## config.mk

```make
export PLATFORM = ihp-sg13g2
export DESIGN_NAME = comparador_serial_flat
export DESIGN_NICKNAME = d
export VERILOG_FILES = /design/src/rtl/comparador_serial_pkg.sv /design/src/rtl/comparador_serial_if.sv /design/src/rtl/comparador1bit_struct.sv /design/src/rtl/comparador_serial.sv /design/src/flat_wrapper.sv
export SDC_FILE = /design/constraint.sdc
export NUM_CORES = 1
export LEC_CHECK = 0
export BUFFER_PORTS_ARGS = -buffer_cell sg13g2_buf_2
export CORE_MARGIN = 25
export CORE_UTILIZATION = 45
export DETAILED_ROUTE_END_ITERATION = 8
export PLACE_DENSITY_LB_ADDON = 0.1
export SLEW_MARGIN = 20
export SYNTH_ARGS = -nofsm -noshare
export SYNTH_HDL_FRONTEND = slang
export SYNTH_SLANG_ARGS = --single-unit
export TNS_END_PERCENT = 30
```

## constraint.sdc

```tcl
create_clock -name clk -period 1.6 [get_ports clk]
set_input_delay 0.24 -clock clk [delete_from_list [all_inputs] [get_ports clk]]
set_output_delay 0.24 -clock clk [all_outputs]
set_load 0.1 [all_outputs]
```

## src/rtl/comparador_serial_pkg.sv

```systemverilog
// Shared definitions for the bit-serial magnitude comparator:
// FSM state encoding and the index-width helper.
package comparador_serial_pkg;

    typedef enum logic {
        OCIOSO  = 1'b0,
        COMPARA = 1'b1
    } estado_t;

    // Width of the bit index for a given operand width (at least one bit).
    function automatic int idx_w(input int width);
        return (width > 1) ? $clog2(width) : 1;
    endfunction

endpackage

```

## src/rtl/comparador_serial_if.sv

```systemverilog
// Request/result bundle between a datapath controller (master) and the
// serial comparator (slave).
interface comparador_serial_if #(
    parameter int WIDTH = 8
);
    logic             start;
    logic             sinal;
    logic [WIDTH-1:0] a;
    logic [WIDTH-1:0] b;
    logic             ocupado;
    logic             valido;
    logic             maior;
    logic             menor;
    logic             igual;

    modport master (
        output start, sinal, a, b,
        input  ocupado, valido, maior, menor, igual
    );

    modport slave (
        input  start, sinal, a, b,
        output ocupado, valido, maior, menor, igual
    );
endinterface

```

## src/rtl/comparador1bit_struct.sv

```systemverilog
// Structural 1-bit magnitude comparator cell: exactly one output is high.
module comparador1bit_struct (
    input  wire a,
    input  wire b,
    output wire maior,
    output wire menor,
    output wire igual
);
    wire na_s;
    wire nb_s;

    not  u_na    (na_s, a);
    not  u_nb    (nb_s, b);
    and  u_maior (maior, a, nb_s);
    and  u_menor (menor, na_s, b);
    xnor u_igual (igual, a, b);
endmodule

```

## src/rtl/comparador_serial.sv

```systemverilog
// Bit-serial MSB-first magnitude comparator with unsigned / two's-complement
// mode. Stops at the first differing bit and reports registered flags with a
// one-cycle valido pulse.
module comparador_serial
    import comparador_serial_pkg::*;
#(
    parameter int WIDTH = 8
) (
    input  logic                clk,
    input  logic                rst_n,
    comparador_serial_if.slave  bus
);
    localparam int             IDX_W    = idx_w(WIDTH);
    localparam logic [IDX_W-1:0] IDX_MSB  = IDX_W'(WIDTH - 1);
    localparam logic [IDX_W-1:0] IDX_ZERO = {IDX_W{1'b0}};
    localparam logic [IDX_W-1:0] IDX_ONE  = IDX_W'(1);

    estado_t          estado_r;
    estado_t          estado_nxt_s;
    logic [WIDTH-1:0] a_r;
    logic [WIDTH-1:0] b_r;
    logic             sinal_r;
    logic [IDX_W-1:0] idx_r;
    logic [IDX_W-1:0] idx_nxt_s;
    logic             valido_r;
    logic             maior_r;
    logic             menor_r;
    logic             igual_r;
    logic             maior_nxt_s;
    logic             menor_nxt_s;
    logic             igual_nxt_s;
    logic             decide_s;
    logic             latch_s;
    logic             swap_s;
    logic             bit_a_s;
    logic             bit_b_s;
    logic             cel_maior_s;
    logic             cel_menor_s;
    logic             cel_igual_s;

    assign bit_a_s = a_r[idx_r];
    assign bit_b_s = b_r[idx_r];

    // In signed mode the sign bit carries inverted weight, so swap there only.
    assign swap_s = sinal_r & (idx_r == IDX_MSB);

    comparador1bit_struct u_bit (
        .a     (bit_a_s),
        .b     (bit_b_s),
        .maior (cel_maior_s),
        .menor (cel_menor_s),
        .igual (cel_igual_s)
    );

    // Next-state, index step and result decision for the current bit.
    always_comb begin
        estado_nxt_s = estado_r;
        idx_nxt_s    = idx_r;
        decide_s     = 1'b0;
        latch_s      = 1'b0;
        maior_nxt_s  = maior_r;
        menor_nxt_s  = menor_r;
        igual_nxt_s  = igual_r;
        case (estado_r)
            OCIOSO: begin
                if (bus.start) begin
                    latch_s      = 1'b1;
                    idx_nxt_s    = IDX_MSB;
                    estado_nxt_s = COMPARA;
                end else begin
                    estado_nxt_s = OCIOSO;
                end
            end
            COMPARA: begin
                if (!cel_igual_s) begin
                    decide_s     = 1'b1;
                    maior_nxt_s  = swap_s ? cel_menor_s : cel_maior_s;
                    menor_nxt_s  = swap_s ? cel_maior_s : cel_menor_s;
                    igual_nxt_s  = 1'b0;
                    estado_nxt_s = OCIOSO;
                end else if (idx_r == IDX_ZERO) begin
                    decide_s     = 1'b1;
                    maior_nxt_s  = 1'b0;
                    menor_nxt_s  = 1'b0;
                    igual_nxt_s  = 1'b1;
                    estado_nxt_s = OCIOSO;
                end else begin
                    idx_nxt_s    = idx_r - IDX_ONE;
                    estado_nxt_s = COMPARA;
                end
            end
            default: begin
                estado_nxt_s = OCIOSO;
            end
        endcase
    end

    // State, operand latches, index and registered result flags.
    always_ff @(posedge clk or negedge rst_n) begin
        if (!rst_n) begin
            estado_r <= OCIOSO;
            a_r      <= {WIDTH{1'b0}};
            b_r      <= {WIDTH{1'b0}};
            sinal_r  <= 1'b0;
            idx_r    <= IDX_ZERO;
            valido_r <= 1'b0;
            maior_r  <= 1'b0;
            menor_r  <= 1'b0;
            igual_r  <= 1'b0;
        end else begin
            estado_r <= estado_nxt_s;
            idx_r    <= idx_nxt_s;
            valido_r <= decide_s;
            maior_r  <= maior_nxt_s;
            menor_r  <= menor_nxt_s;
            igual_r  <= igual_nxt_s;
            if (latch_s) begin
                a_r     <= bus.a;
                b_r     <= bus.b;
                sinal_r <= bus.sinal;
            end
        end
    end

    assign bus.ocupado = (estado_r == COMPARA);
    assign bus.valido  = valido_r;
    assign bus.maior   = maior_r;
    assign bus.menor   = menor_r;
    assign bus.igual   = igual_r;
endmodule

```

## src/flat_wrapper.sv

```systemverilog
// flat-port wrapper written by rule: the top's interface ports become plain ports
module comparador_serial_flat import comparador_serial_pkg::*;
#(
    parameter int WIDTH = 8
)
  (clk, rst_n, bus_start, bus_sinal, bus_a, bus_b, bus_ocupado, bus_valido, bus_maior, bus_menor, bus_igual);
  comparador_serial_if #(.WIDTH(WIDTH)) bus_i ();
  input  logic clk;
  input  logic rst_n;
  input wire logic [$bits(bus_i.start)-1:0] bus_start;
  input wire logic [$bits(bus_i.sinal)-1:0] bus_sinal;
  input wire logic [$bits(bus_i.a)-1:0] bus_a;
  input wire logic [$bits(bus_i.b)-1:0] bus_b;
  output wire logic [$bits(bus_i.ocupado)-1:0] bus_ocupado;
  output wire logic [$bits(bus_i.valido)-1:0] bus_valido;
  output wire logic [$bits(bus_i.maior)-1:0] bus_maior;
  output wire logic [$bits(bus_i.menor)-1:0] bus_menor;
  output wire logic [$bits(bus_i.igual)-1:0] bus_igual;
  assign bus_i.start = bus_start;
  assign bus_i.sinal = bus_sinal;
  assign bus_i.a = bus_a;
  assign bus_i.b = bus_b;
  assign bus_ocupado = bus_i.ocupado;
  assign bus_valido = bus_i.valido;
  assign bus_maior = bus_i.maior;
  assign bus_menor = bus_i.menor;
  assign bus_igual = bus_i.igual;
  comparador_serial #(.WIDTH(WIDTH)) u_core (.clk(clk), .rst_n(rst_n), .bus(bus_i));
endmodule
```

* Yosys cells after proc, flatten, opt, wreduce, memory -nomap -nowiden
Index checks and enable logic that the tools add are counted.
** Word-level totals
- Register bits :: 25
- Bits of input ports :: 20
- Output and inout port bits :: 5
- Word-level logic and storage cells :: 49
** Cells by class
- Add/subtract/negate cells :: 1
- Magnitude comparators :: 1
- Eq/ne operators :: 5
- Multiplexer cells :: 23
- Bitwise gates (word level) :: 7
- Reduce and logical (&&, ||, !) cells :: 3
** Operators by type and width (count)
- 2-to-1 mux 1 bit :: 16
- 2-to-1 mux 3 bit :: 3
- != test 2 bit, second input constant :: 4
- binary-select mux 1 bit (select 3 bit) :: 2
- one-hot mux 3 bit (2 select lines) :: 1
- < comparator 3 x 4 -> 1 bit, second input constant :: 1
- AND 1 bit :: 3
- == test 3 bit, second input constant :: 1
- logical NOT 3 bit :: 1
- inverter 1 bit :: 3
- AND reduction 3 bit :: 1
- subtractor 3 x 1 -> 3 bit, second input constant :: 1
- one-hot mux 1 bit (2 select lines) :: 1
- AND reduction 2 bit :: 1
- XNOR 1 bit :: 1

* Logic depth before layout (Yosys ltp)
Gate-level depths: netlist of run 1.
- Depth after elaboration :: 6
- Depth in mapped cells :: 6
- Depth with buffers taken out :: 5

* Modules after synthesis
Synthesis of run 1 repeated with hierarchy kept, for this count alone.
** Unflattened totals
- Cells, all modules :: 86
- Area total of the unflattened synthesis :: 2213.6 um^2
** Modules (own cells, without submodules)
- comparador_serial :: instances 1, cells an instance 83, area an instance 2180.9 um^2, sequential area each 1224.7 um^2
- comparador1bit_struct :: instances 1, cells an instance 3, area an instance 32.7 um^2, sequential area each 0.0 um^2

* Worst setup path after synthesis of run 1
No wires, ideal clock.
- Path type :: register -> register
- From :: register u_core.estado_r, in the netlist u_core.bus.ocupado
- To :: register u_core.sinal_r
- Library setup time :: 0.122 ns
- Data arrival time :: 1.169 ns
- Required time :: 1.478 ns
- Slack :: 0.309 ns
- Cell stages (with the launch flop) :: 5
- Period minus slack after synthesis :: 1.291 ns
- Cell sequence :: dfrbpq_1 > nor2b_1 > buf_1 > buf_1 > mux2_1
** Between the ends
- Word-level cells in the longest chain between the ends :: 1
** RTL lines
- start: declaration :: line comparador_serial.sv:18 : estado_t estado_r;
- start signal: assignment :: line comparador_serial.sv:111 : estado_r <= estado_nxt_s;
- 2-to-1 mux 1 bit :: line comparador_serial.sv:64 : case (estado_r)
- end signal: assignment :: line comparador_serial.sv:120 : sinal_r <= bus.sinal;
- end: declaration :: line comparador_serial.sv:22 : logic sinal_r;
No other way between the ends.
A chain may end at the register's enable or synchronous reset.

* Worst setup path in the final report of run 1
- From :: register u_core.idx_r[0]
- To :: register u_core.idx_r[0]
** Between the ends
- Word-level cells in the longest chain between the ends :: 5
- Elaborated cells on any way between the ends :: 13
** RTL lines
- start: declaration :: line comparador_serial.sv:23 : logic [IDX_W-1:0] idx_r;
- start signal: assignment :: line comparador_serial.sv:112 : idx_r <= idx_nxt_s;
- binary-select mux 1 bit (select 3 bit), on equally long branches :: line comparador_serial.sv:41, comparador_serial.sv:42
- 2-to-1 mux 1 bit, on equally long branches :: line comparador_serial.sv:41, comparador_serial.sv:42
- XNOR 1 bit :: line comparador1bit_struct.sv:16 : xnor u_igual (igual, a, b);
- != test 2 bit (no source line)
- AND reduction 3 bit (no source line)
Several ways; a longest one is shown, not always the timed one. The select of a mux whose other input is x is not followed.

==> impl_metrics.yaml, run 1 <==
place:
  post-dp-hpwl_um: 2750
  dp_worst_setup_slack_ns: 0.214
  io_buffers: 24
  place.gp.congestion: 0.490
cells_and_area:
  diodes: 0
  final_layout_size_suffix_gt1_share_pct: 25.2
  multi_input_area_um2: 835
  fillerInstances: 247
  area_delta_synth_final_pct: 11.0
  ff_latch_area_mm2: 0.00122
  final_nets: 142
yosys:
  yosysTopAreaCell: "dfrbpq_1"
  syn_nets: 109
  ys_warn_count: 1
  synthDominantCellAreaShare_pct: 56.6
  synth_commonest_cells: "dfrbpq_1, mux2_1, nand2_1"
  synth.avg_cell_area_um2: 24.3
  yosysMostFrequentCell: "dfrbpq_1"
  netlist_area_mm2: 0.00216
  synthFlopType: "dfrbpq_1"
  syn_inst: 89
  synthDistinctLibCells: 22
  seq_area_frac_synth_pct: 56.6
  synthTopCellsByArea: "dfrbpq_1, mux2_1, mux4_1"
  synth-seq-cells: 25
sta:
  drv_fanout: 0
  fin_crit_ns: 1.43
  rsz0062_at_grt: "false"
  timing.slew.headroom_pct: 90.2
  setup_tns_ns: 0
  finalSetupViolCount: 0
  fmax_mhz: 701
  fin_ws_ns: 0.173
  finalHoldViolCount: 0
  worstMarginPinSlew_ns: 0.246
  fin_crit_sh_pct: 89.2
  drv_slew: 0
  fin_worst_skew_ns: 0.00926
clock_tree:
  cts_buffers: 5
  cts-root-buf: "buf_2"
  h-tree-depth: 2
  clockBufferDepth: 2
  worstSkewPairLatency_ns: 0.21
  cts_tree: "built"
  ctsHoldBuffers: 0
  clk_pin_slew_ns: 0.07
  postCtsSetupRepairBufs: 0
  ctsResizeCount: 0
  clkSinkCount: 25
pwr:
  pwr_density_cell_mw_per_mm2: 1060
  ir_drop_mv: 7.16
  power_mw: 2.54
  power.leakage_nw: 137
grt:
  globalRoute.busiestLayer: "Metal2"
  gr-total-overflow: 0
  grt_use_total_pct: 3.61
  grtUsagemetal2_pct: 8.83
  grt_pass1_vias: 816
  antenna_found_initial: 0
  grt_max_degree: 9
  metal3_usage_pct: 5.95
  grt_pass1_wl_um: 5330
  grtUsagemetal4_pct: 0
floorplan:
  die_area_mm2: 0.0142
  io_pins: 25
  start_util_pct: 49.0
  die-width_um: 119
  tapCellCount: 0
  core_area_mm2: 0.00441
  fp-row-count: 17
  fp.dieH_um: 119
min_path:
  hp-class: "input pin to flop"
  min_from: "bus_a[0]"
worst_setup_path:
  crit_required_ns: 1.70
  crit_path_end_kind: "flop"
  regToRegStartpoint: "u_core.idx_r[0]$_DFFE_PN0P_"
  cp.arrival_ns: 1.52
  critPathKind: "flop to flop"
  path_max_fanout: 8
  critPathLaunchType: "flop"
  cp-startpoint: "u_core.idx_r[0]$_DFFE_PN0P_"
routing:
  ant_nets: 0
  drc_errors: 0
  wire_per_inst_um: 28.4
  vias: 764
  drt_iter0_markers: 13
  dr.pass1.iters: 4
  totalWireLength_um: 3500
  via_per_inst: 6.21
run_status:
  status: "finished clean"
run:
  cap_violations: 0
[through the flow]
| stage | std cells | utilization, % | hold slack (ns) | instance area (um^2) |
|---|---|---|---|---|
| finish | 123 | 54.4 | 0.213 | 2400 |
| CTS | 123 | 54.4 | 0.207 | 2400 |
| global placement | 115 | 53.0 | 0.286 | 2340 |
| detailed placement | 115 | 53.0 | 0.275 | 2340 |
| global route | 123 | 54.4 | 0.178 | 2400 |
| floorplan | 89 | - | 0.299 | 2160 |
[layout by cell type, fill, tap and decap left out, drive strengths merged]
cell type  instances
buf               36
dfrbpq            25
mux2              21
nand2              7
inv                5
mux4               4
nor2               4
o21ai              4
nor2b              3
a21o               3
or3                2
nand3              2
a21oi              2
nor3               1
xor2               1
nand4              1
nand2b             1
a22oi              1
[metal layers]
layer   wire (um)  vias to the layer above
Metal5          0                        -
Metal4         17                        0
Metal3       1570                        4
Metal2       1910                      348
Metal1          -                      412
[path summary, 6_finish.rpt]
kind	to	slack [ns]	cells past startpoint
max in group asynchronous	u_core.idx_r[1]$_DFFE_PN0P_	1.02	2
min in group asynchronous	u_core.b_r[6]$_DFFE_PN0P_	0.26	1
max	u_core.idx_r[0]$_DFFE_PN0P_	0.17	6
min reg2reg	u_core.bus.igual$_DFFE_PN0P_	0.30	2
min	u_core.a_r[0]$_DFFE_PN0P_	0.21	2
max reg2reg	u_core.idx_r[0]$_DFFE_PN0P_	0.17	6
[critical path: stages (launching register included)]
cell and delay [ns]:
dfrbpq_1 0.34, mux4_1 0.28, mux2_2 0.16, xor2_1 0.19, buf_1 0.17, or3_1 0.12
nand3_1 0.07
[state kept, by name, summed over array words and instances, names as in the netlist]
name and cells:
u_core.a_r 8, u_core.b_r 8, u_core.idx_r 3, u_core.bus.igual 1, u_core.bus.maior 1, u_core.bus.menor 1, u_core.bus.ocupado 1, u_core.bus.valido 1
u_core.sinal_r 1
[layout make-up]
cell class | instances | share of cell area (%)
multi-input cells | 57 | 34.8
repair buffers | 31 | 11.2
clock inverters | 3 | 0.680
flip-flops and latches | 25 | 51.0
clock buffers | 5 | 1.89
inverters | 2 | 0.454
[cells by family (layout without fill, tap and decap cells)]
logic type / Yosys count / count (layout) / share of synthesized area [%]
AO/OA/AOI/OAI: 10 / 10 / 4.78
XOR/XNOR: 1 / 1 / 0.671
multiplexers: 25 / 25 / 24.8
AND/OR/NAND/NOR: 21 / 21 / 8.31
buffers and inverters: 7 / 41 / 4.78
flip-flops: 25 / 25 / 56.6
[power by group]
group          internal [mW]  switching, mW
Clock                 0.0684          0.131
Combinational          0.480          0.485
Sequential              1.24          0.133
Total                   1.79          0.749
Note: power is estimated with default switching activity, not from simulation.
==> inputs of run 2 (changes only) <==
Settings changed: CORE_UTILIZATION 45 to 47.
==> run 2 against run 1 <==
  * Largest cell class unchanged
  * Critical path depth did not move
  * Core utilization rose by 1.3 points
  * Maximum frequency rose by 3.5%
  * Critical path type unchanged
  * Sequential cell count did not move
  * Combinational power fell by 2%
  * Worst setup slack improved by 0.048 ns
  * Largest power group unchanged
==> impl_metrics.yaml, run 2 (same netlist as run 1, synthesis figures left out) <==
run_status:
  status: "finished clean"
floorplan:
  start_util_pct: 50.1
  die-width_um: 118
  fp.dieH_um: 118
  fp-row-count: 17
  die_area_mm2: 0.0139
  core_area_mm2: 0.00432
  tapCellCount: 0
  io_pins: 25
routing:
  totalWireLength_um: 3290
  drc_errors: 0
  vias: 744
  dr.pass1.iters: 4
  drt_iter0_markers: 46
  ant_nets: 0
  wire_per_inst_um: 26.5
  via_per_inst: 6.00
sta:
  finalHoldViolCount: 0
  rsz0062_at_grt: "false"
  fin_crit_ns: 1.38
  worstMarginPinSlew_ns: 0.238
  finalSetupViolCount: 0
  setup_tns_ns: 0
  fmax_mhz: 725
  drv_fanout: 0
  fin_crit_sh_pct: 86.2
  timing.slew.headroom_pct: 90.5
  fin_worst_skew_ns: 0.00936
  drv_slew: 0
worst_setup_path:
  crit_path_end_kind: "flop"
  critPathLaunchType: "flop"
  cp.arrival_ns: 1.46
  critPathKind: "flop to flop"
  path_max_fanout: 8
  cp_cell_sequence: "mux4_1 -> mux2_2 -> xor2_1 -> buf_1 -> or3_1 -> nand3_1"
  cp_slowest_cell: "dfrbpq_1"
  crit_required_ns: 1.68
  slowest_delay_ns: 0.33
clock_tree:
  ctsHoldBuffers: 0
  postCtsSetupRepairBufs: 0
  clk_pin_slew_ns: 0.07
  clockBufferDepth: 2
  ctsResizeCount: 0
  cts_tree: "built"
  cts-root-buf: "buf_2"
  cts_buffers: 5
  clkSinkCount: 25
  worstSkewPairLatency_ns: 0.20
  h-tree-depth: 2
pwr:
  power.leakage_nw: 131
  power_mw: 2.51
  pwr_density_cell_mw_per_mm2: 1040
  ir_drop_mv: 5.76
cells_and_area:
  final_nets: 143
  multi_input_area_um2: 835
  reg_top3: "u_core.a_r (8), u_core.b_r (8), u_core.idx_r (3)"
  layout_commonest_cell: "buf_2"
  area_delta_synth_final_pct: 11.3
  final_layout_size_suffix_gt1_share_pct: 25.0
  most-common-layout-cells: "buf_2, dfrbpq_1, mux2_1"
  final_util_pct: 55.8
  fillerInstances: 243
  diodes: 0
  ff_latch_area_mm2: 0.00122
grt:
  metal3_usage_pct: 6.09
  grtUsagemetal4_pct: 0
  gr-total-overflow: 0
  globalRoute.busiestLayer: "Metal2"
  grt_pass1_vias: 843
  grt_use_total_pct: 3.51
  grt_max_degree: 9
  grt_pass1_wl_um: 5320
  grtUsagemetal2_pct: 8.16
  antenna_found_initial: 0
run:
  cap_violations: 0
min_path:
  hp-class: "input pin to flop"
place:
  io_buffers: 24
  place.gp.congestion: 0.483
  post-dp-hpwl_um: 2630
-- run 2: cell types whose count changed in the layout (fill, tap and decap cells not counted), sizes merged --
cell,before,now
buf,36,37
-- run 2: worst paths after layout --
check,to,start,slack [ns],cells after the start
min in group asynchronous,u_core.b_r[3]$_DFFE_PN0P_,rst_n,0.27,1
max reg2reg,u_core.idx_r[0]$_DFFE_PN0P_,u_core.idx_r[0]$_DFFE_PN0P_,0.22,6
min,u_core.a_r[1]$_DFFE_PN0P_,bus_a[1],0.23,2
max,u_core.idx_r[0]$_DFFE_PN0P_,u_core.idx_r[0]$_DFFE_PN0P_,0.22,6
min reg2reg,u_core.bus.igual$_DFFE_PN0P_,u_core.bus.igual$_DFFE_PN0P_,0.30,2
max in group asynchronous,u_core.a_r[2]$_DFFE_PN0P_,rst_n,0.94,3
-- run 2: layout make-up --
class / count / area share, %
clock inverter: 3 / 0.678
timing repair buffer: 32 / 11.5
multi-input combinational: 57 / 34.7
clock buffer: 5 / 1.88
inverter: 2 / 0.452
sequential: 25 / 50.9
-- run 2: stage by stage --
stage | instance area [um^2] | setup slack [ns] | hold slack, ns | std cells
final | 2410 | 0.221 | 0.226 | 124
after floorplan | 2160 | 0.309 | 0.299 | 89
after global routing | 2410 | 0.110 | 0.197 | 124
after CTS | 2410 | 0.218 | 0.219 | 124
after detailed placement | 2350 | 0.243 | 0.282 | 116
after global placement | 2350 | 0.252 | 0.286 | 116
-- run 2: power by group --
part / internal [mW] / switching (mW) / total, mW
registers: 1.24 / 0.126 / 1.36
logic: 0.480 / 0.470 / 0.950
clock network: 0.0686 / 0.130 / 0.199
-- run 2: routing by layer --
layer / share of wire (%) / routed length [um]
Metal2: 52 / 1700
Metal3: 48 / 1570
Metal4: 0.55 / 18
Metal5: 0 / 0
-- run 2: worst max-delay path: cells and delay by family, from the launching register on --
family,cells,cell delay (ns)
DFF,1,0.33
and+or+nand+nor,2,0.18
buffers and inverters,1,0.16
xor gates and xnor gates,1,0.15
muxes,2,0.43
